`src/rtl/fg_island_prog_sequencer.sv`:
```
// Programming sequencer for one floating-gate island: takes one command at a time, drives the
// column/row decoders, issues a train of timed inject/tunnel/measure pulses and reports status.
module fg_island_prog_sequencer #(
  parameter int unsigned H_BITS    = 4,
  parameter int unsigned V_BITS    = 3,
  parameter int unsigned NUM_COLS  = 10,
  parameter int unsigned NUM_ROWS  = 8,
  parameter int unsigned CNT_W     = 8,
  parameter int unsigned TIM_W     = 16,
  parameter int unsigned SETUP_CYC = 4
) (
  input  logic              clk,
  input  logic              rst_n,
  input  logic              cmd_valid,
  output logic              cmd_ready,
  input  logic [H_BITS-1:0] cmd_col,
  input  logic [V_BITS-1:0] cmd_row,
  input  logic [1:0]        cmd_mode,
  input  logic [CNT_W-1:0]  cmd_pulses,
  input  logic [TIM_W-1:0]  cmd_width,
  input  logic [TIM_W-1:0]  cmd_gap,
  input  logic              abort,
  output logic [H_BITS-1:0] h_addr,
  output logic              h_en,
  output logic [V_BITS-1:0] v_addr,
  output logic              v_en,
  output logic              inj_pulse,
  output logic              tun_pulse,
  output logic              meas_en,
  output logic              busy,
  output logic              rsp_valid,
  input  logic              rsp_ready,
  output logic [1:0]        rsp_status,
  output logic [CNT_W-1:0]  rsp_count
);

  typedef enum logic [2:0] {StIdle, StSetup, StPulse, StGap, StRelease, StResp} state_e;

  localparam logic [1:0] ModeInj     = 2'b00;
  localparam logic [1:0] ModeTun     = 2'b01;
  localparam logic [1:0] ModeMeas    = 2'b10;
  localparam logic [1:0] ModeRsvd    = 2'b11;
  localparam logic [1:0] StatOk      = 2'b00;
  localparam logic [1:0] StatAbort   = 2'b01;
  localparam logic [1:0] StatBadAddr = 2'b10;
  localparam logic [1:0] StatBadCmd  = 2'b11;
  localparam logic [TIM_W-1:0] SetupLoad = TIM_W'(SETUP_CYC - 1);

  state_e           state_q;
  logic [1:0]       mode_q, status_q;
  logic [CNT_W-1:0] pulses_q, cnt_q, cnt_inc;
  logic [TIM_W-1:0] width_q, gap_q, timer_q;
  logic [TIM_W-1:0] timer_dec, width_load, gap_load;
  logic             bad_addr, bad_cmd, last_pulse, timer_done, abortable;
  logic             sel_inj, sel_tun, sel_meas;

  always_comb begin
    bad_addr   = (32'(cmd_col) >= NUM_COLS) || (32'(cmd_row) >= NUM_ROWS);
    bad_cmd    = (cmd_mode == ModeRsvd) || (cmd_pulses == '0) || (cmd_width == '0);
    cnt_inc    = cnt_q + CNT_W'(1);
    last_pulse = (cnt_inc == pulses_q);
    timer_done = (timer_q == '0);
    timer_dec  = timer_q - TIM_W'(1);
    width_load = width_q - TIM_W'(1);
    gap_load   = gap_q - TIM_W'(1);
    abortable  = (state_q == StSetup) || (state_q == StPulse) || (state_q == StGap);
    sel_inj    = (mode_q == ModeInj);
    sel_tun    = (mode_q == ModeTun);
    sel_meas   = (mode_q == ModeMeas);
  end

  always_ff @(posedge clk or negedge rst_n) begin
    if (!rst_n) begin
      state_q    <= StIdle;
      mode_q     <= '0;
      status_q   <= StatOk;
      pulses_q   <= '0;
      cnt_q      <= '0;
      width_q    <= '0;
      gap_q      <= '0;
      timer_q    <= '0;
      cmd_ready  <= 1'b1;
      busy       <= 1'b0;
      h_addr     <= '0;
      h_en       <= 1'b0;
      v_addr     <= '0;
      v_en       <= 1'b0;
      inj_pulse  <= 1'b0;
      tun_pulse  <= 1'b0;
      meas_en    <= 1'b0;
      rsp_valid  <= 1'b0;
      rsp_status <= '0;
      rsp_count  <= '0;
    end else if (abort && abortable) begin
      // A partial pulse is dropped and not counted; enables stay up for the release cycle.
      state_q   <= StRelease;
      status_q  <= StatAbort;
      inj_pulse <= 1'b0;
      tun_pulse <= 1'b0;
      meas_en   <= 1'b0;
    end else begin
      unique case (state_q)
        StIdle: begin
          if (cmd_valid) begin
            mode_q    <= cmd_mode;
            pulses_q  <= cmd_pulses;
            width_q   <= cmd_width;
            gap_q     <= cmd_gap;
            cnt_q     <= '0;
            cmd_ready <= 1'b0;
            if (bad_addr || bad_cmd) begin
              state_q    <= StResp;
              rsp_valid  <= 1'b1;
              rsp_status <= bad_addr ? StatBadAddr : StatBadCmd;
              rsp_count  <= '0;
            end else begin
              state_q <= StSetup;
              busy    <= 1'b1;
              h_addr  <= cmd_col;
              v_addr  <= cmd_row;
              h_en    <= 1'b1;
              v_en    <= 1'b1;
              timer_q <= SetupLoad;
            end
          end
        end
        StSetup, StGap: begin
          if (timer_done) begin
            state_q   <= StPulse;
            timer_q   <= width_load;
            inj_pulse <= sel_inj;
            tun_pulse <= sel_tun;
            meas_en   <= sel_meas;
          end else begin
            timer_q <= timer_dec;
          end
        end
        StPulse: begin
          if (timer_done) begin
            cnt_q <= cnt_inc;
            if (last_pulse || gap_q != '0) begin
              state_q   <= last_pulse ? StRelease : StGap;
              status_q  <= StatOk;
              timer_q   <= gap_load;
              inj_pulse <= 1'b0;
              tun_pulse <= 1'b0;
              meas_en   <= 1'b0;
            end else begin
              // Zero gap: reload and keep the pulse output high for a back-to-back pulse.
              timer_q <= width_load;
            end
          end else begin
            timer_q <= timer_dec;
          end
        end
        StRelease: begin
          state_q    <= StResp;
          busy       <= 1'b0;
          h_en       <= 1'b0;
          v_en       <= 1'b0;
          h_addr     <= '0;
          v_addr     <= '0;
          rsp_valid  <= 1'b1;
          rsp_status <= status_q;
          rsp_count  <= cnt_q;
        end
        StResp: begin
          if (rsp_ready) begin
            state_q    <= StIdle;
            rsp_valid  <= 1'b0;
            rsp_status <= '0;
            rsp_count  <= '0;
            cmd_ready  <= 1'b1;
          end
        end
        default: state_q <= StIdle;
      endcase
    end
  end

endmodule
```
`config.mk`:
```
export PLATFORM = asap7
export DESIGN_NAME = fg_island_prog_sequencer
export DESIGN_NICKNAME = d
export VERILOG_FILES = /design/src/rtl/fg_island_prog_sequencer.sv
export SDC_FILE = /design/constraint.sdc
export NUM_CORES = 1
export LEC_CHECK = 0
export ABC_CLOCK_PERIOD_IN_PS = 950
export BUFFER_PORTS_ARGS = -buffer_cell BUFx4_ASAP7_75t_R
export CAP_MARGIN = 20
export CELL_PAD_IN_SITES_DETAIL_PLACEMENT = 1
export CELL_PAD_IN_SITES_GLOBAL_PLACEMENT = 2
export CORE_MARGIN = 1
export CORE_UTILIZATION = 30
export CORNER = BC
export DETAILED_ROUTE_END_ITERATION = 10
export GPL_TIMING_DRIVEN = 0
export HOLD_SLACK_MARGIN = 10.0
export PLACE_DENSITY = 0.66
export SETUP_SLACK_MARGIN = 50.0
export SLEW_MARGIN = 20
export SYNTH_ARGS = -nofsm -noshare
export SYNTH_HDL_FRONTEND = slang
export SYNTH_SLANG_ARGS = --single-unit
```
`constraint.sdc`:
```
# times in ps, capacitances in fF
create_clock -name clk -period 950 [get_ports clk]
set_clock_uncertainty 20 [all_clocks]
set_input_delay 47.5 -clock clk [delete_from_list [all_inputs] [get_ports clk]]
set_output_delay 47.5 -clock clk [all_outputs]
set_load 0.5 [all_outputs]
```
`asap7_excerpts/config.mk`:
```
# From asap7/config.mk (excerpt)
# A value set with ?= is a default, which the design's own settings replace.
export DONT_USE_CELLS          = *x1p*_ASAP7* *xp*_ASAP7*
export DONT_USE_CELLS          += SDF* ICG*
export IO_PLACER_H             ?= M4
export IO_PLACER_V             ?= M5
export PLACE_DENSITY ?= 0.60
export MIN_ROUTING_LAYER       ?= M2
export MIN_CLK_ROUTING_LAYER   ?= M4
export MAX_ROUTING_LAYER       ?= M7
```
`asap7_excerpts/tech.lef`:
```
# From asap7/lef/asap7_tech_1x_201209.lef (excerpt)
LAYER M1
  TYPE ROUTING ;
  DIRECTION VERTICAL ;
  PITCH 0.036 ;
  WIDTH 0.018 ;
END M1
LAYER M2
  TYPE ROUTING ;
  DIRECTION HORIZONTAL ;
  WIDTH 0.018 ;
  PITCH 0.045 0.036 ;
END M2
LAYER M3
  TYPE ROUTING ;
  DIRECTION VERTICAL ;
  PITCH 0.036 ;
  WIDTH 0.018 ;
END M3
LAYER M4
  TYPE ROUTING ;
  DIRECTION HORIZONTAL ;
  PITCH 0.048 ;
  WIDTH 0.024 ;
END M4
LAYER M5
  TYPE ROUTING ;
  DIRECTION VERTICAL ;
  PITCH 0.048 ;
  WIDTH 0.024 ;
END M5
LAYER M6
  TYPE ROUTING ;
  DIRECTION HORIZONTAL ;
  PITCH 0.064 ;
  WIDTH 0.032 ;
END M6
LAYER M7
  TYPE ROUTING ;
  DIRECTION VERTICAL ;
  PITCH 0.064 ;
  WIDTH 0.032 ;
  TYPE ROUTING ;
  DIRECTION VERTICAL ;
END M7
# From asap7/lef/asap7sc7p5t_28_R_1x_220121a.lef (excerpt)
SITE asap7sc7p5t
  CLASS CORE ;
  SIZE 0.054 BY 0.270 ;
END asap7sc7p5t
```
`asap7_excerpts/setRC.tcl`:
```
# From asap7/setRC.tcl (excerpt)
# kohm/um and fF/um, for estimates until the routed wires are extracted.
set_layer_rc -layer M2 -resistance 4.62311E-02 -capacitance 1.84542E-01
set_layer_rc -layer M3 -resistance 3.63251E-02 -capacitance 1.53955E-01
set_layer_rc -layer M4 -resistance 2.03083E-02 -capacitance 1.89434E-01
set_layer_rc -layer M5 -resistance 1.93005E-02 -capacitance 1.71593E-01
set_layer_rc -layer M6 -resistance 1.18619E-02 -capacitance 1.76146E-01
set_layer_rc -layer M7 -resistance 1.25311E-02 -capacitance 1.47030E-01
set_wire_rc -signal -resistance 3.23151E-02 -capacitance 1.73323E-01
set_wire_rc -clock -resistance 5.13971E-02 -capacitance 1.44549E-01
```
`asap7_excerpts/cells.lib`:
```
/* An excerpt, not the whole library; the values are those that the flow read. It holds, for a
   selection of cell families, the type with the most instances after synthesis of run 1. Some cells
   of the worst setup path after layout of run 1 are included. Some of that path's arcs have their
   delay table, with only the index points near the path's slews and loads. Of an arc's conditions,
   only those that set its delay on the path are kept. Units and nominal conditions, the same in
   each file, are given once. Everything else is left out. */
/* asap7/lib/NLDM/asap7sc7p5t_AO_RVT_FF_nldm_211120.lib.gz */
library (asap7sc7p5t_AO_RVT_FF_nldm_211120) {
  delay_model : table_lookup;
  capacitive_load_unit (1,ff);
  leakage_power_unit : "1pW";
  time_unit : "1ps";
  voltage_unit : "1V";
  input_threshold_pct_fall : 50;
  input_threshold_pct_rise : 50;
  nom_temperature : 0;
  nom_voltage : 0.77;
  output_threshold_pct_fall : 50;
  output_threshold_pct_rise : 50;
  slew_lower_threshold_pct_fall : 10;
  slew_lower_threshold_pct_rise : 10;
  slew_upper_threshold_pct_fall : 90;
  slew_upper_threshold_pct_rise : 90;
  operating_conditions (PVT_0P77V_0C) {
    process : 1;
    temperature : 0;
    voltage : 0.77;
  }
  cell (AO21x1_ASAP7_75t_R) {
    area : 0.08748;
    leakage_power () {
      value : 82.0151;
    }
    pin (Y) {
      direction : output;
      function : "(A1 * A2) + (B)";
      max_capacitance : 46.08;
    }
    pin (A1) {
      direction : input;
      capacitance : 0.620008;
    }
    pin (A2) {
      direction : input;
      capacitance : 0.634173;
    }
    pin (B) {
      direction : input;
      capacitance : 0.634463;
    }
  }
}
/* asap7/lib/NLDM/asap7sc7p5t_INVBUF_RVT_FF_nldm_220122.lib.gz */
library (asap7sc7p5t_INVBUF_RVT_FF_nldm_211120) {
  lu_table_template (delay_template_7x7_x1) {
    variable_1 : input_net_transition;
    variable_2 : total_output_net_capacitance;
  }
  cell (BUFx3_ASAP7_75t_R) {
    area : 0.08748;
    pin (Y) {
      direction : output;
      function : "A";
      max_capacitance : 92.16;
      timing () {
        related_pin : "A";
        timing_sense : positive_unate;
        timing_type : combinational;
        cell_fall (delay_template_7x7_x1) {
          index_1 ("5, 10");
          index_2 ("5.76, 11.52, 23.04");
          values ( \
            "16.5021, 21.2998, 30.376", \
            "18.1104, 22.91, 31.9999" \
          );
        }
      }
    }
    pin (A) {
      direction : input;
      capacitance : 0.693513;
    }
  }
  cell (INVx1_ASAP7_75t_R) {
    area : 0.04374;
    leakage_power () {
      value : 32.6162;
    }
    pin (Y) {
      direction : output;
      function : "!A";
      max_capacitance : 46.08;
    }
    pin (A) {
      direction : input;
      capacitance : 0.683716;
    }
  }
}
/* asap7/lib/NLDM/asap7sc7p5t_OA_RVT_FF_nldm_211120.lib.gz */
library (asap7sc7p5t_OA_RVT_FF_nldm_211120) {
  lu_table_template (delay_template_7x7_x1) {
    variable_1 : input_net_transition;
    variable_2 : total_output_net_capacitance;
  }
  cell (OA21x2_ASAP7_75t_R) {
    area : 0.10206;
    leakage_power () {
      value : 118.393;
    }
    pin (Y) {
      direction : output;
      function : "(A1 * B) + (A2 * B)";
      max_capacitance : 92.16;
    }
    pin (A1) {
      direction : input;
      capacitance : 0.618357;
    }
    pin (A2) {
      direction : input;
      capacitance : 0.64849;
    }
    pin (B) {
      direction : input;
      capacitance : 0.636321;
    }
  }
  cell (OAI21x1_ASAP7_75t_R) {
    area : 0.11664;
    pin (Y) {
      direction : output;
      function : "(!A1 * !A2) + (!B)";
      max_capacitance : 46.08;
      timing () {
        related_pin : "B";
        timing_sense : negative_unate;
        timing_type : combinational;
        when : "(!A1 * A2)";
        cell_rise (delay_template_7x7_x1) {
          index_1 ("5, 10, 20");
          index_2 ("0.72, 1.44, 2.88");
          values ( \
            "4.5153, 5.54415, 7.57303", \
            "5.77036, 7.0775, 9.24196", \
            "7.50921, 9.28714, 12.1151" \
          );
        }
      }
    }
    pin (A1) {
      direction : input;
      capacitance : 1.23921;
    }
    pin (A2) {
      direction : input;
      capacitance : 1.07892;
    }
    pin (B) {
      direction : input;
      capacitance : 1.37889;
    }
  }
}
/* asap7/lib/NLDM/asap7sc7p5t_SIMPLE_RVT_FF_nldm_211120.lib.gz */
library (asap7sc7p5t_SIMPLE_RVT_FF_nldm_250407) {
  lu_table_template (delay_template_7x7) {
    variable_1 : input_net_transition;
    variable_2 : total_output_net_capacitance;
  }
  cell (AND4x1_ASAP7_75t_R) {
    area : 0.10206;
    pin (Y) {
      direction : output;
      function : "(A * B * C * D)";
      max_capacitance : 46.08;
      timing () {
        related_pin : "A";
        timing_sense : positive_unate;
        timing_type : combinational;
        cell_rise (delay_template_7x7) {
          index_1 ("40, 80, 160");
          index_2 ("2.88, 5.76");
          values ( \
            "34.4487, 42.9974", \
            "39.8546, 48.3928", \
            "48.04, 56.4887" \
          );
        }
      }
    }
    pin (A) {
      direction : input;
      capacitance : 0.65759;
    }
    pin (B) {
      direction : input;
      capacitance : 0.613859;
    }
    pin (C) {
      direction : input;
      capacitance : 0.612111;
    }
    pin (D) {
      direction : input;
      capacitance : 0.630056;
    }
  }
  cell (NOR2x1_ASAP7_75t_R) {
    area : 0.08748;
    cell_leakage_power : 45.8729;
    leakage_power () {
      value : 45.8729;
    }
    pin (Y) {
      direction : output;
      function : "(!A * !B)";
      max_capacitance : 46.08;
    }
    pin (A) {
      direction : input;
      capacitance : 1.08944;
    }
    pin (B) {
      direction : input;
      capacitance : 1.10419;
    }
  }
  cell (OR3x1_ASAP7_75t_R) {
    area : 0.08748;
    pin (Y) {
      direction : output;
      function : "(A) + (B) + (C)";
      max_capacitance : 46.08;
      timing () {
        related_pin : "C";
        timing_sense : positive_unate;
        timing_type : combinational;
        cell_fall (delay_template_7x7) {
          index_1 ("5, 10, 20, 40, 80");
          index_2 ("0.72, 1.44, 2.88");
          values ( \
            "19.7481, 22.3152, 26.5745", \
            "20.6325, 23.1986, 27.4568", \
            "22.3352, 24.8895, 29.1497", \
            "24.8863, 27.5249, 31.9081", \
            "28.8688, 31.6153, 36.1276" \
          );
        }
      }
    }
    pin (A) {
      direction : input;
      capacitance : 0.653695;
    }
    pin (B) {
      direction : input;
      capacitance : 0.613187;
    }
    pin (C) {
      direction : input;
      capacitance : 0.646268;
    }
  }
}
/* asap7/lib/NLDM/asap7sc7p5t_SEQ_RVT_FF_nldm_220123.lib */
library (asap7sc7p5t_SEQ_RVT_FF_nldm_220123) {
  lu_table_template (delay_template_7x7) {
    variable_1 : input_net_transition;
    variable_2 : total_output_net_capacitance;
  }
  cell (DFFASRHQNx1_ASAP7_75t_R) {
    area : 0.37908;
    leakage_power () {
      value : 190.671;
    }
    pin (QN) {
      direction : output;
      function : "IQN";
      max_capacitance : 46.08;
      timing () {
        related_pin : "CLK";
        timing_sense : non_unate;
        timing_type : rising_edge;
        cell_rise (delay_template_7x7) {
          index_1 ("10, 20, 40");
          index_2 ("2.88, 5.76, 11.52, 23.04");
          values ( \
            "47.8334, 57.5094, 74.0094, 104.727", \
            "50.5411, 60.2201, 76.7139, 107.432", \
            "54.4694, 64.1477, 80.6348, 111.372" \
          );
        }
      }
    }
    pin (CLK) {
      direction : input;
      capacitance : 0.503152;
    }
    pin (D) {
      direction : input;
      capacitance : 0.623429;
    }
    pin (RESETN) {
      direction : input;
      capacitance : 0.802909;
    }
    pin (SETN) {
      direction : input;
      capacitance : 1.16446;
    }
    ff (IQN,IQNN) {
      clear : "!SETN";
      clocked_on : "CLK";
      next_state : "!D";
      preset : "!RESETN";
    }
  }
}
```
# Word level (Yosys, flattened, before mapping)
# Index checks and enable logic that the tools add are counted.
# op_classes
addsub	4
n_lt_le_gt_ge	1
n_eq_ne	19
n_mux	58
n_bitwise	1
reduce_logical	32
# op_table
cell	n
$mux W16	5
$pmux W16 S3	1
$sub A16 B1 Y16 const B	3
$mux W8	5
$logic_not A16 Y1	2
$mux W3	10
$pmux W8 S3	1
$reduce_and A4 Y1	5
$mux W1	16
$pmux W8 S2	1
$reduce_bool A16 Y1	1
$pmux W3 S5	1
$mux W2	7
$reduce_bool A2 Y1	6
$ne A2 B2 Y1 const B	5
$pmux W1 S2	5
$reduce_and A5 Y1	2
$ne A3 B3 Y1 const B	3
$reduce_bool A3 Y1	3
$add A8 B1 Y8 const B	1
$eq A8 B8 Y1	1
$logic_not A8 Y1	1
$mux W4	2
$pmux W4 S2	1
18 further kinds	27
# totals
ff_bits	94
inputBits	54
out_inout_bits	25
wordCells	133

# Depth between registers and ports, before layout
# Gate-level depths: netlist of run 1.
# logic_depth
depth_word	8
ltp_mapped	10
mapped_depth_nobuf	8

# Worst setup path before layout of run 1
# Ideal clock, no wire load.
# synth_timing
path_kind	reg-to-reg
start	register timer_q[0]
end	register cnt_q[1]
setup_ps	15.1
arrival_time_ps	279.0
required_time_ps	914.9
setup_slack_ps	636.0
path_stages_with_launch	11
path_buffers	2
period_less_slack_ps	314.0
cell_sequence	DFFASRHQNx1 -> AND4x1 -> AND5x2 -> NAND3x1 -> OA21x2 -> OR3x1 -> BUFx2 -> OR2x2 -> BUFx3 -> OR3x1 -> OAI21x1
# synth_between
elab_chain_len	3
# synth_rtl
element	line_no	text
start: declaration	52	logic [TIM_W-1:0] width_q, gap_q, timer_q;
start signal: assignment	123	timer_q <= SetupLoad;
start signal: assignment	130	timer_q <= width_load;
start signal: assignment	135	timer_q <= timer_dec;
$logic_not A16 Y1	62	timer_done = (timer_q == '0);
$ne A2 B2 Y1 (no source line)	-	
$reduce_and A4 Y1 (no source line)	-	
end signal: assignment	140	cnt_q <= cnt_inc;
end: declaration	51	logic [CNT_W-1:0] pulses_q, cnt_q, cnt_inc;
# No other way between the ends.
# A chain may end at the register's enable or synchronous reset.

# Final worst setup path of run 1
# Same ends and word-level chain as after synthesis.

# Cells and area after synthesis of run 1, for the excerpt's cell types
# synth_cells_by_type
lib_cell	n	area_um2
DFFASRHQNx1	93	35.254
AO21x1	73	6.386
NOR2x1	57	4.986
INVx1	50	2.187
OA21x2	34	3.470
AND4x1	25	2.552
OAI21x1	17	1.983
OR3x1	10	0.875
BUFx3	4	0.350
other types (31)	217	25.107
total	580	83.150

# Slew, load and delay along the final worst setup path of run 1
# With extracted wires. A load is pins plus wire; the timer also models wire resistance, so a delay can differ from the table's value at that load.
# layout_launch
path_kind	reg-to-reg
launch_clk_at_ps	50.0
# layout_path_arcs
lib_cell	pins	edge_in_out	input_wire_delay_ps	in_slew_ps	output_load_fF	arc_delay_ps
DFFASRHQNx1	CLK to QN	rise to rise	0.0	22.0	6.42	62.2
AND4x1	A to Y	rise to rise	0.9	48.9	5.51	43.1
AND5x2	D to Y	rise to rise	0.9	39.9	6.78	42.0
NAND3x1	B to Y	rise to fall	0.8	29.1	6.17	21.5
OA21x2	A2 to Y	fall to fall	1.9	39.4	0.90	24.9
OR3x1	C to Y	fall to fall	0.1	7.7	1.03	21.3
BUFx2	A to Y	fall to fall	0.1	10.7	8.53	23.4
OR2x2	B to Y	fall to fall	0.2	26.6	0.76	21.1
BUFx3	A to Y	fall to fall	0.1	6.7	10.42	19.3
OR3x1	C to Y	fall to fall	3.6	25.1	1.54	25.8
OAI21x1	B to Y	fall to rise	0.2	13.0	0.74	6.3
# layout_capture
arrival_time_ps	369.7
required_time_ps	967.5
setup_slack_ps	597.8

==> results of run 1 <==
per-stage QoR:
step	worst slack, ps	instance area (um2)	util	hold WS (ps)
2_1_floorplan	636	87.2	-	1.71
3_3_place_gp	605	98.7	0.361	18.2
3_5_place_dp	604	98.7	0.361	18.3
4_1_cts	600	108	0.396	12.2
5_1_grt	590	108	0.396	11.8
6_report	598	108	0.396	12.4
layer usage:
layer | wire length (um) | global-route usage | vias to the layer above
M4 | 109 | 0.0162 | 47
M2 | 961 | 0.191 | 3666
M6 | 0 | 0 | 0
M3 | 1020 | 0.148 | 242
M5 | 47 | 0.0198 | 0
M7 | 0 | 0 | -
M1 | - | - | 2486
final timing paths:
check,slack [ps],start,depth (start not counted),endpoint
worst max-delay path,598,timer_q[0],10,cnt_q[1]
worst min-delay path,12,rst_n,2,h_addr[3]
worst max register to register,598,timer_q[0],10,cnt_q[1]
worst min register to register,18,cmd_ready,1,cmd_ready
max in group asynchronous,815,rst_n,2,cmd_ready
min in group clk,15,cmd_row[0],5,v_addr[0]
sequential cells by signal, summed over array words and instances (netlist names), 3 cells and up:
register,cells
v_addr,3
rsp_count,8
h_addr,4
width_q,16
state_q,3
cnt_q,8
pulses_q,8
gap_q,16
timer_q,16
power by group through the flow:
stage	clock, uW	sequential, uW	combinational, uW
floorplan	0	293	405
global placement	0	305	487
detailed placement	0	305	491
CTS	109	301	501
global route	113	306	522
finish	107	300	498
kinds of logic after synthesis:
logic type	after synthesis	share of synthesized area
AND/OR/NAND/NOR	186	0.211
AO/OA/AOI/OAI	178	0.231
flip-flops	93	0.424
buffers and inverters	82	0.0568
XOR/XNOR	40	0.0773
other	1	0.000526
cells in the final DEF (no fill, tap or decap), types with 4 or more instances in the layout:
master,instances
OR2x2,10
NAND2x1,16
INVx1,50
DFFASRHQNx1,93
AOI22x1,5
XOR2x2,10
BUFx4,87
OAI22x1,11
AND2x2,25
OR4x1,11
OAI21x1,17
AOI21x1,12
BUFx2,127
OA211x2,9
NOR2x1,57
BUFx3,4
OR3x1,10
AND4x1,25
OA21x2,34
BUFx12,4
AO32x1,4
AO221x1,6
AND3x1,21
TIEHIx1,93
XNOR2x2,29
AO21x1,73
worst max-delay path, stage by stage (launching register included):
cell and delay, ps:
DFFASRHQNx1 62, AND4x1 43, AND5x2 42, NAND3x1 21, OA21x2 25, OR3x1 21
BUFx2 23, OR2x2 21, BUFx3 19, OR3x1 26, OAI21x1 6
area by class of cell:
| cell class | count | area (um2) |
|---|---|---|
| multi-input cells | 404 | 43.1 |
| clock inverters | 3 | 0.248 |
| flip-flops and latches | 93 | 35.3 |
| inverters | 50 | 2.19 |
| repair buffers | 179 | 15.3 |
| tie cells | 93 | 4.07 |
| fillers | 1701 | 165 |
| clock buffers | 13 | 1.85 |
| plain buffers | 32 | 2.54 |
| well taps | 122 | 3.56 |
repair_timing:
| action | 4_1_cts | 5_1_grt |
|---|---|---|
| setup endpoints to repair | 0 | 0 |
| hold buffers | 100 | 1 |
| hold endpoints to repair | 50 | 16 |
| setup buffers | 0 | 0 |
==> metrics.txt, run 1 <==
prevailing post-synth register cell=DFFASRHQNx1; Switching Share=0.392; Power Total=904 uW; total routed wirelength=2140 um; Final Slew Violations=0; # port buffers=78; Setup Viol. Count Final=0; DR WL/cell=2.16 um; status=finished clean; distinct cell type count of the synthesized netlist=40; Max Root-Sink Buffers=2; CTS clk-pin slew, worst paths=22 ps; I/O pins=79; Inserted Clock Buffers=9; dpl cells=872; Syn Area/Cell=0.143 um2; count leader, synth=DFFASRHQNx1; Die Span X=18.6 um; TNS Setup=0 ps; Synth Register Bits=93; clk sink count=93; DP Wirelength=1600 um; Starting Density=0.305; largest net degree at the start of global routing=94; crit path time final=352 ps; Final Non-Filler Cells=989; CP endpoint kind=register; ANT cells=0; Synth top area share=0.424; TritonCTS clock tree=done; first-pass GRT wire length=3340 um; crit path max fanout=9; num rows=61; crit share post-route=0.371; CTS resizes=0; Async S/R FF share, synth=1.00; via count=6441; P&R area growth vs syn=30.1%; vias in the first global route=6210; Worst setup SP type=register; # H-tree levels=3; cell count after synthesis=580; Synth area leader=DFFASRHQNx1; kind of critical path=register to register; share of cells above drive strength 1=0.408; CP Data Required Time=968 ps; P_int=550 uW; VDD IR max=2.33 mV; initial drt markers=131; core area=273 um2; DIE AREA=348 um2; RSZ-0062 raised after global routing=no; f_max=2840 MHz; Hold Path Class=input pin to asynchronous set/reset pin; grt ovf=0; commonest cells in the netlist=DFFASRHQNx1 (93), AO21x1 (73), NOR2x1 (57); Comb pwr share=0.550; Fin. Hold Viols=0; Max transition margin=0.198; vias per cell=6.51; die height=18.6 um; sequential area share after synthesis=0.424; clock latency on the worst-skew pair=51 ps; TritonRoute pass-1 iters=4; global placement routability congestion=0.579; P_leak=0.0564 uW; Max-Cap Viols=0; P per Cell Area=8360 nW/um2; Seq pwr share=0.332; root buffer cell=BUFx4; worst path arrival time=370 ps; # DRC=0; fin nets=916; ranking of synthesized cells by area=DFFASRHQNx1 (42%), AO21x1 (7.7%), NOR2x1 (6.0%); antenna-violating nets left=0; Syn. warnings=1; Slew @ Worst Pin=257 ps; Tot GR Track Use=0.0763; Post-Syn Area=83.2 um2; clock group share of total power=0.118; NetSw=354 uW
Note: power is estimated with default switching activity, not from simulation.
==> run 2, diff against run 1 <==
ABC_AREA = 1   (was default)
ABC_CLOCK_PERIOD_IN_PS = 314   (was 950)
PLACE_DENSITY = 0.69   (was 0.66)
clock period = 314 ps   (was 950 ps; I/O delays follow)
==> run 2 against run 1 <==
  * Design area rose by 20%
  * Hold slack got worse by 0.92 ps
  * Highest routed layer unchanged
  * Largest power group unchanged
  * Sequential power rose to 2.6 times the previous value
==> metrics.txt, run 2 <==
die height=19.3 um; Synth Register Bits=93; kind of critical path=register to register; worst path arrival time=304 ps; cell count after synthesis=660; commonest cells in the netlist=DFFASRHQNx1 (93), INVx1 (83), NAND2x1 (83); I/O pins=79; num rows=63; Die Span X=19.3 um; TritonCTS clock tree=done; P per Cell Area=22200 nW/um2; first-pass GRT wire length=3890 um; Final Slew Violations=0; RSZ-0062 raised after global routing=yes; DR WL/cell=2.12 um; Synth top area share=0.392; commonest non-fill, non-tap cell in the layout=BUFx2; f_max=3500 MHz; initial drt markers=115; DP Wirelength=1740 um; Synth area leader=DFFASRHQNx1; simple-gate portion of the synthesized area=0.250; status=finished clean; # fillers=2015; Setup Viol. Count Final=0; crit path max fanout=5; pre-CTS setup slack=2.61 ps; via count=7621; setup slack after layout=28.6 ps; VDD IR max=4.12 mV; Slew @ Worst Pin=178 ps; root buffer cell=BUFx4; Async S/R FF share, synth=1.00; # H-tree levels=3; TNS Setup=0 ps; CP Data Required Time=332 ps; P_leak=0.0736 uW; Syn Area/Cell=0.136 um2; Starting Density=0.306; core area=294 um2; Worst setup SP type=register; fin nets=1177; Final Non-Filler Cells=1254; clock latency on the worst-skew pair=51 ps; most frequent cells in the layout=BUFx2 (266), DFFASRHQNx1 (93), TIEHIx1 (93); Adder-Cell Fraction of Synth Area=0; prevailing post-synth register cell=DFFASRHQNx1; CTS clk-pin slew, worst paths=24 ps; crit path time final=285 ps; Max transition margin=0.444; # DRC=0; dpl cells=956; share of cells above drive strength 1=0.483; vias in the first global route=7325; Hold Path Class=input pin to register; DIE AREA=373 um2; main combinational cell family by area after synthesis=simple AND/OR/NAND/NOR gates; Tot GR Track Use=0.0834; ranking of synthesized cells by area=DFFASRHQNx1 (39%), NAND2x1 (8.1%), OAI21x1 (6.7%); Compound-Gate Fraction of Synth Area=0.224; ANT cells=0; P&R area growth vs syn=44.5%; sequential area share after synthesis=0.392; TritonRoute pass-1 iters=4; Largest regs=gap_q x16, timer_q x16, width_q x16; count leader, synth=DFFASRHQNx1; Max Root-Sink Buffers=2; crit share post-route=0.909; Max-Cap Viols=0; global placement routability congestion=0.544; XOR/XNOR Fraction of Synth Area=0.0662; Syn. warnings=1; Inserted Clock Buffers=9; # port buffers=78; clk sink count=93; Post-Syn Area=89.9 um2; largest net degree at the start of global routing=93; distinct cell type count of the synthesized netlist=36; Fin. Hold Viols=0; CP endpoint kind=register; vias per cell=6.08; grt ovf=0; total routed wirelength=2660 um; antenna-violating nets left=0
-- run 2: critical path, cell delays in order, from the launching register on --
cell and delay, ps:
DFFASRHQNx1 46, BUFx6f 16, NOR2x2 12, NAND2x2 18, BUFx6f 16, OAI21x1 7
NAND2x1 13, XOR2x2 30, NAND3x2 11, OAI21x1 20, BUFx3 22, OAI21x1 9
OAI21x1 10, NAND2x1 9, AOI21x1 10
-- run 2: through the flow --
step / hold slack (ps) / instance area [um2] / power [uW] / util
floorplan: -30.1 / 94.4 / 2050 / -
global placement: 17.5 / 106 / 2310 / 0.361
detailed placement: 17.6 / 106 / 2320 / 0.361
CTS: -3.89 / 126 / 2850 / 0.428
global route: 10.2 / 130 / 3000 / 0.442
finish: 11.5 / 130 / 2880 / 0.442
-- run 2: final cells by class --
type	count	area (um2)	area share
Clock buffer	12	1.30	0.0100
Sequential cell	93	35.3	0.272
Timing Repair Buffer	359	29.3	0.226
Buffer	27	2.29	0.0176
Tap cell	126	3.67	0.0283
Tie cell	93	4.07	0.0313
Clock inverter	4	0.379	0.00292
Multi-Input combinational cell	453	49.5	0.382
Inverter	87	3.97	0.0306
-- run 2: timing repair --
action | 4_1_cts | 5_1_grt
cloned | 1 | 0
endpoints found under the setup margin | 31 | 40
hold buffers | 201 | 45
hold endpoints to repair | 157 | 25
setup buffers | 27 | 8
pin swaps | 22 | 16
-- run 2: kinds of logic after synthesis --
family,after synthesis
and+or+nand+nor,230
AOI/OAI and AO/OA,185
buffers and inverters,114
DFF,93
xor gates and xnor gates,37
other,1
-- run 2: where the power goes --
| group | internal [uW] | switching, uW |
|---|---|---|
| clock | 108 | 168 |
| combinational | 903 | 915 |
| sequential | 635 | 153 |
-- run 2: routing by layer --
| metal | vias to the layer above | wire length [um] | global-route usage |
|---|---|---|---|
| M3 | 260 | 1390 | 0.179 |
| M4 | 36 | 138 | 0.0203 |
| M7 | - | 0 | 0 |
| M5 | 0 | 43 | 0.0149 |
| M2 | 4330 | 1080 | 0.190 |
| M6 | 0 | 0 | 0 |
| M1 | 2995 | - | - |
-- run 2: final timing paths --
check / start / to / slack, ps / depth (start not counted)
worst max-delay path: cnt_q[0] / timer_q[9] / 29 / 14
worst min-delay path: cmd_width[14] / width_q[14] / 11 / 6
worst max register to register: cnt_q[0] / timer_q[9] / 29 / 14
worst min register to register: rsp_count[6] / rsp_count[6] / 19 / 1
max in group asynchronous: rst_n / gap_q[6] / 162 / 9
min in group asynchronous: rst_n / cmd_ready / 22 / 8
==> run 3, diff against run 2 <==
PLACE_DENSITY = 0.75   (was 0.69)
RECOVER_POWER = 100   (was default)
==> run 3 against run 2 <==
  * The run now ends with slew limit unresolved
  * Global-route usage about the same
  * Critical path depth is 4 lower
  * Die area unchanged
  * Design area about the same
  * Via count rose by 0.75%
  * Combinational power is essentially flat
  * Setup slack worse by 8.9 ps
  * Total power up 0.46%
  * Largest power group unchanged
  * Clock power rose by 5%
  * Utilization hardly changed
  * First-iteration DRC count decreased by 17%
  * Critical endpoint is now cnt_q[4]
  * Sequential power about the same
==> metrics.txt, run 3 (synthesis gave the netlist of run 2 again) <==
share of cells above drive strength 1=0.484; pre-CTS setup slack=2.30 ps; Seq pwr share=0.272; DP Wirelength=1620 um; # fillers=2027; vias per cell=6.14; Largest regs=gap_q x16, timer_q x16, width_q x16; most frequent cells in the layout=BUFx2 (264), DFFASRHQNx1 (93), TIEHIx1 (93); VDD IR max=4.30 mV; clock group share of total power=0.100; root buffer cell=BUFx4; commonest non-fill, non-tap cell in the layout=BUFx2; largest net degree at the start of global routing=93; fin nets=1173; Tot GR Track Use=0.0834; clock latency on the worst-skew pair=51 ps; NetSw=1220 uW; DR WL/cell=2.07 um; register area=35.3 um2; M2 Use GR=0.192; M4 usage=0.0173; total routed wirelength=2590 um; crit path time final=294 ps; setup slack after layout=19.6 ps; worst path arrival time=311 ps; Inserted Clock Buffers=9; global-route M3 utilization=0.175; # H-tree levels=3; Comb pwr share=0.628; DIE AREA=373 um2; first-pass GRT wire length=3840 um; die height=19.3 um; ANT cells=0; status=finished, violations left; dpl cells=956; grt peak-use layer=M2; # port buffers=78; Final Non-Filler Cells=1250; P_int=1670 uW; vias in the first global route=7285; I/O pins=79; Worst setup SP type=register; core area=294 um2; violated checks=slew limit; Fin. Hold Viols=0; Starting Density=0.306; P_leak=0.0737 uW; Setup Viol. Count Final=0; # DRC=0; kind of critical path=register to register; crit share post-route=0.937; Hold Path Class=input pin to register; via count=7678; global placement routability congestion=0.554; num rows=63; TritonRoute pass-1 iters=2; Slew @ Worst Pin=342 ps; Final Slew Violations=51; grt ovf=0; CP Data Required Time=330 ps; Max-Cap Viols=0; Switching Share=0.423; TritonCTS clock tree=done; Max transition margin=-0.0683; RSZ-0062 raised after global routing=yes; Max Root-Sink Buffers=2; TNS Setup=0 ps; crit path max fanout=8; P per Cell Area=22300 nW/um2; initial drt markers=95; antenna-violating nets left=0; f_max=3400 MHz; Die Span X=19.3 um; P&R area growth vs syn=44.4%; Multi-input gate area=49.5 um2; CP endpoint kind=register; clk sink count=93; CTS clk-pin slew, worst paths=22 ps
run 3: final cells by class:
class                      instances  share of cell area
inverter                          87              0.0306
clock inverter                     2             0.00135
sequential                        93               0.272
tie                               93              0.0314
multi-input combinational        452               0.382
timing repair buffer             356               0.225
clock buffer                      14              0.0127
buffer                            27              0.0173
tap                              126              0.0283
run 3: worst max-delay path: stages (launching register included):
cell and delay (ps):
DFFASRHQNx1 46, AND2x2 23, NOR2x1 17, AND2x2 20, INVx2 14, OA211x2 30, BUFx2 25, NAND2x2 15
AO21x1 24, INVx1 30, OAI21x1 14
run 3: worst paths after layout:
kind / startpoint / to / slack, ps / cells after the start
min in group asynchronous: rst_n / cmd_ready / 12 / 7
worst max-delay path: state_q[1] / cnt_q[4] / 20 / 10
max in group asynchronous: rst_n / rsp_valid / 96 / 8
worst min-delay path: cmd_width[15] / width_q[15] / 12 / 6
worst max register to register: state_q[1] / cnt_q[4] / 20 / 10
worst min register to register: rsp_count[6] / rsp_count[6] / 18 / 1
run 3: power by group through the flow:
stage | sequential [uW] | combinational, uW | clock (uW)
final | 787 | 1820 | 291
after detailed placement | 817 | 1490 | 0
after floorplan | 791 | 1250 | 0
after global placement | 815 | 1490 | 0
after CTS | 789 | 1780 | 292
after global routing | 799 | 1890 | 307
run 3: stage by stage:
| stage | hold WS [ps] | utilization | total power [uW] | cell area, um2 |
|---|---|---|---|---|
| 6_report | 12.0 | 0.441 | 2890 | 130 |
| 5_1_grt | 9.61 | 0.441 | 3000 | 130 |
| 4_1_cts | -4.22 | 0.431 | 2860 | 127 |
| 3_5_place_dp | 17.4 | 0.361 | 2310 | 106 |
| 3_3_place_gp | 17.4 | 0.361 | 2300 | 106 |
| 2_1_floorplan | -30.1 | - | 2050 | 94.4 |
run 3: what timing repair did:
item                       in CTS  in global routing
pin swaps                      27                 13
setup endpoints to repair      31                 32
setup buffers                  33                  7
hold endpoints to repair      155                 24
hold buffers                  202                 36
run 3: per-layer routing:
layer  wire [um]  up-vias  share of wire
M3          1340      268           0.52
M5            57        0          0.022
M1             -     2984              -
M7             0        -              0
M2          1060     4378           0.41
M6             0        0              0
M4           139       48          0.054
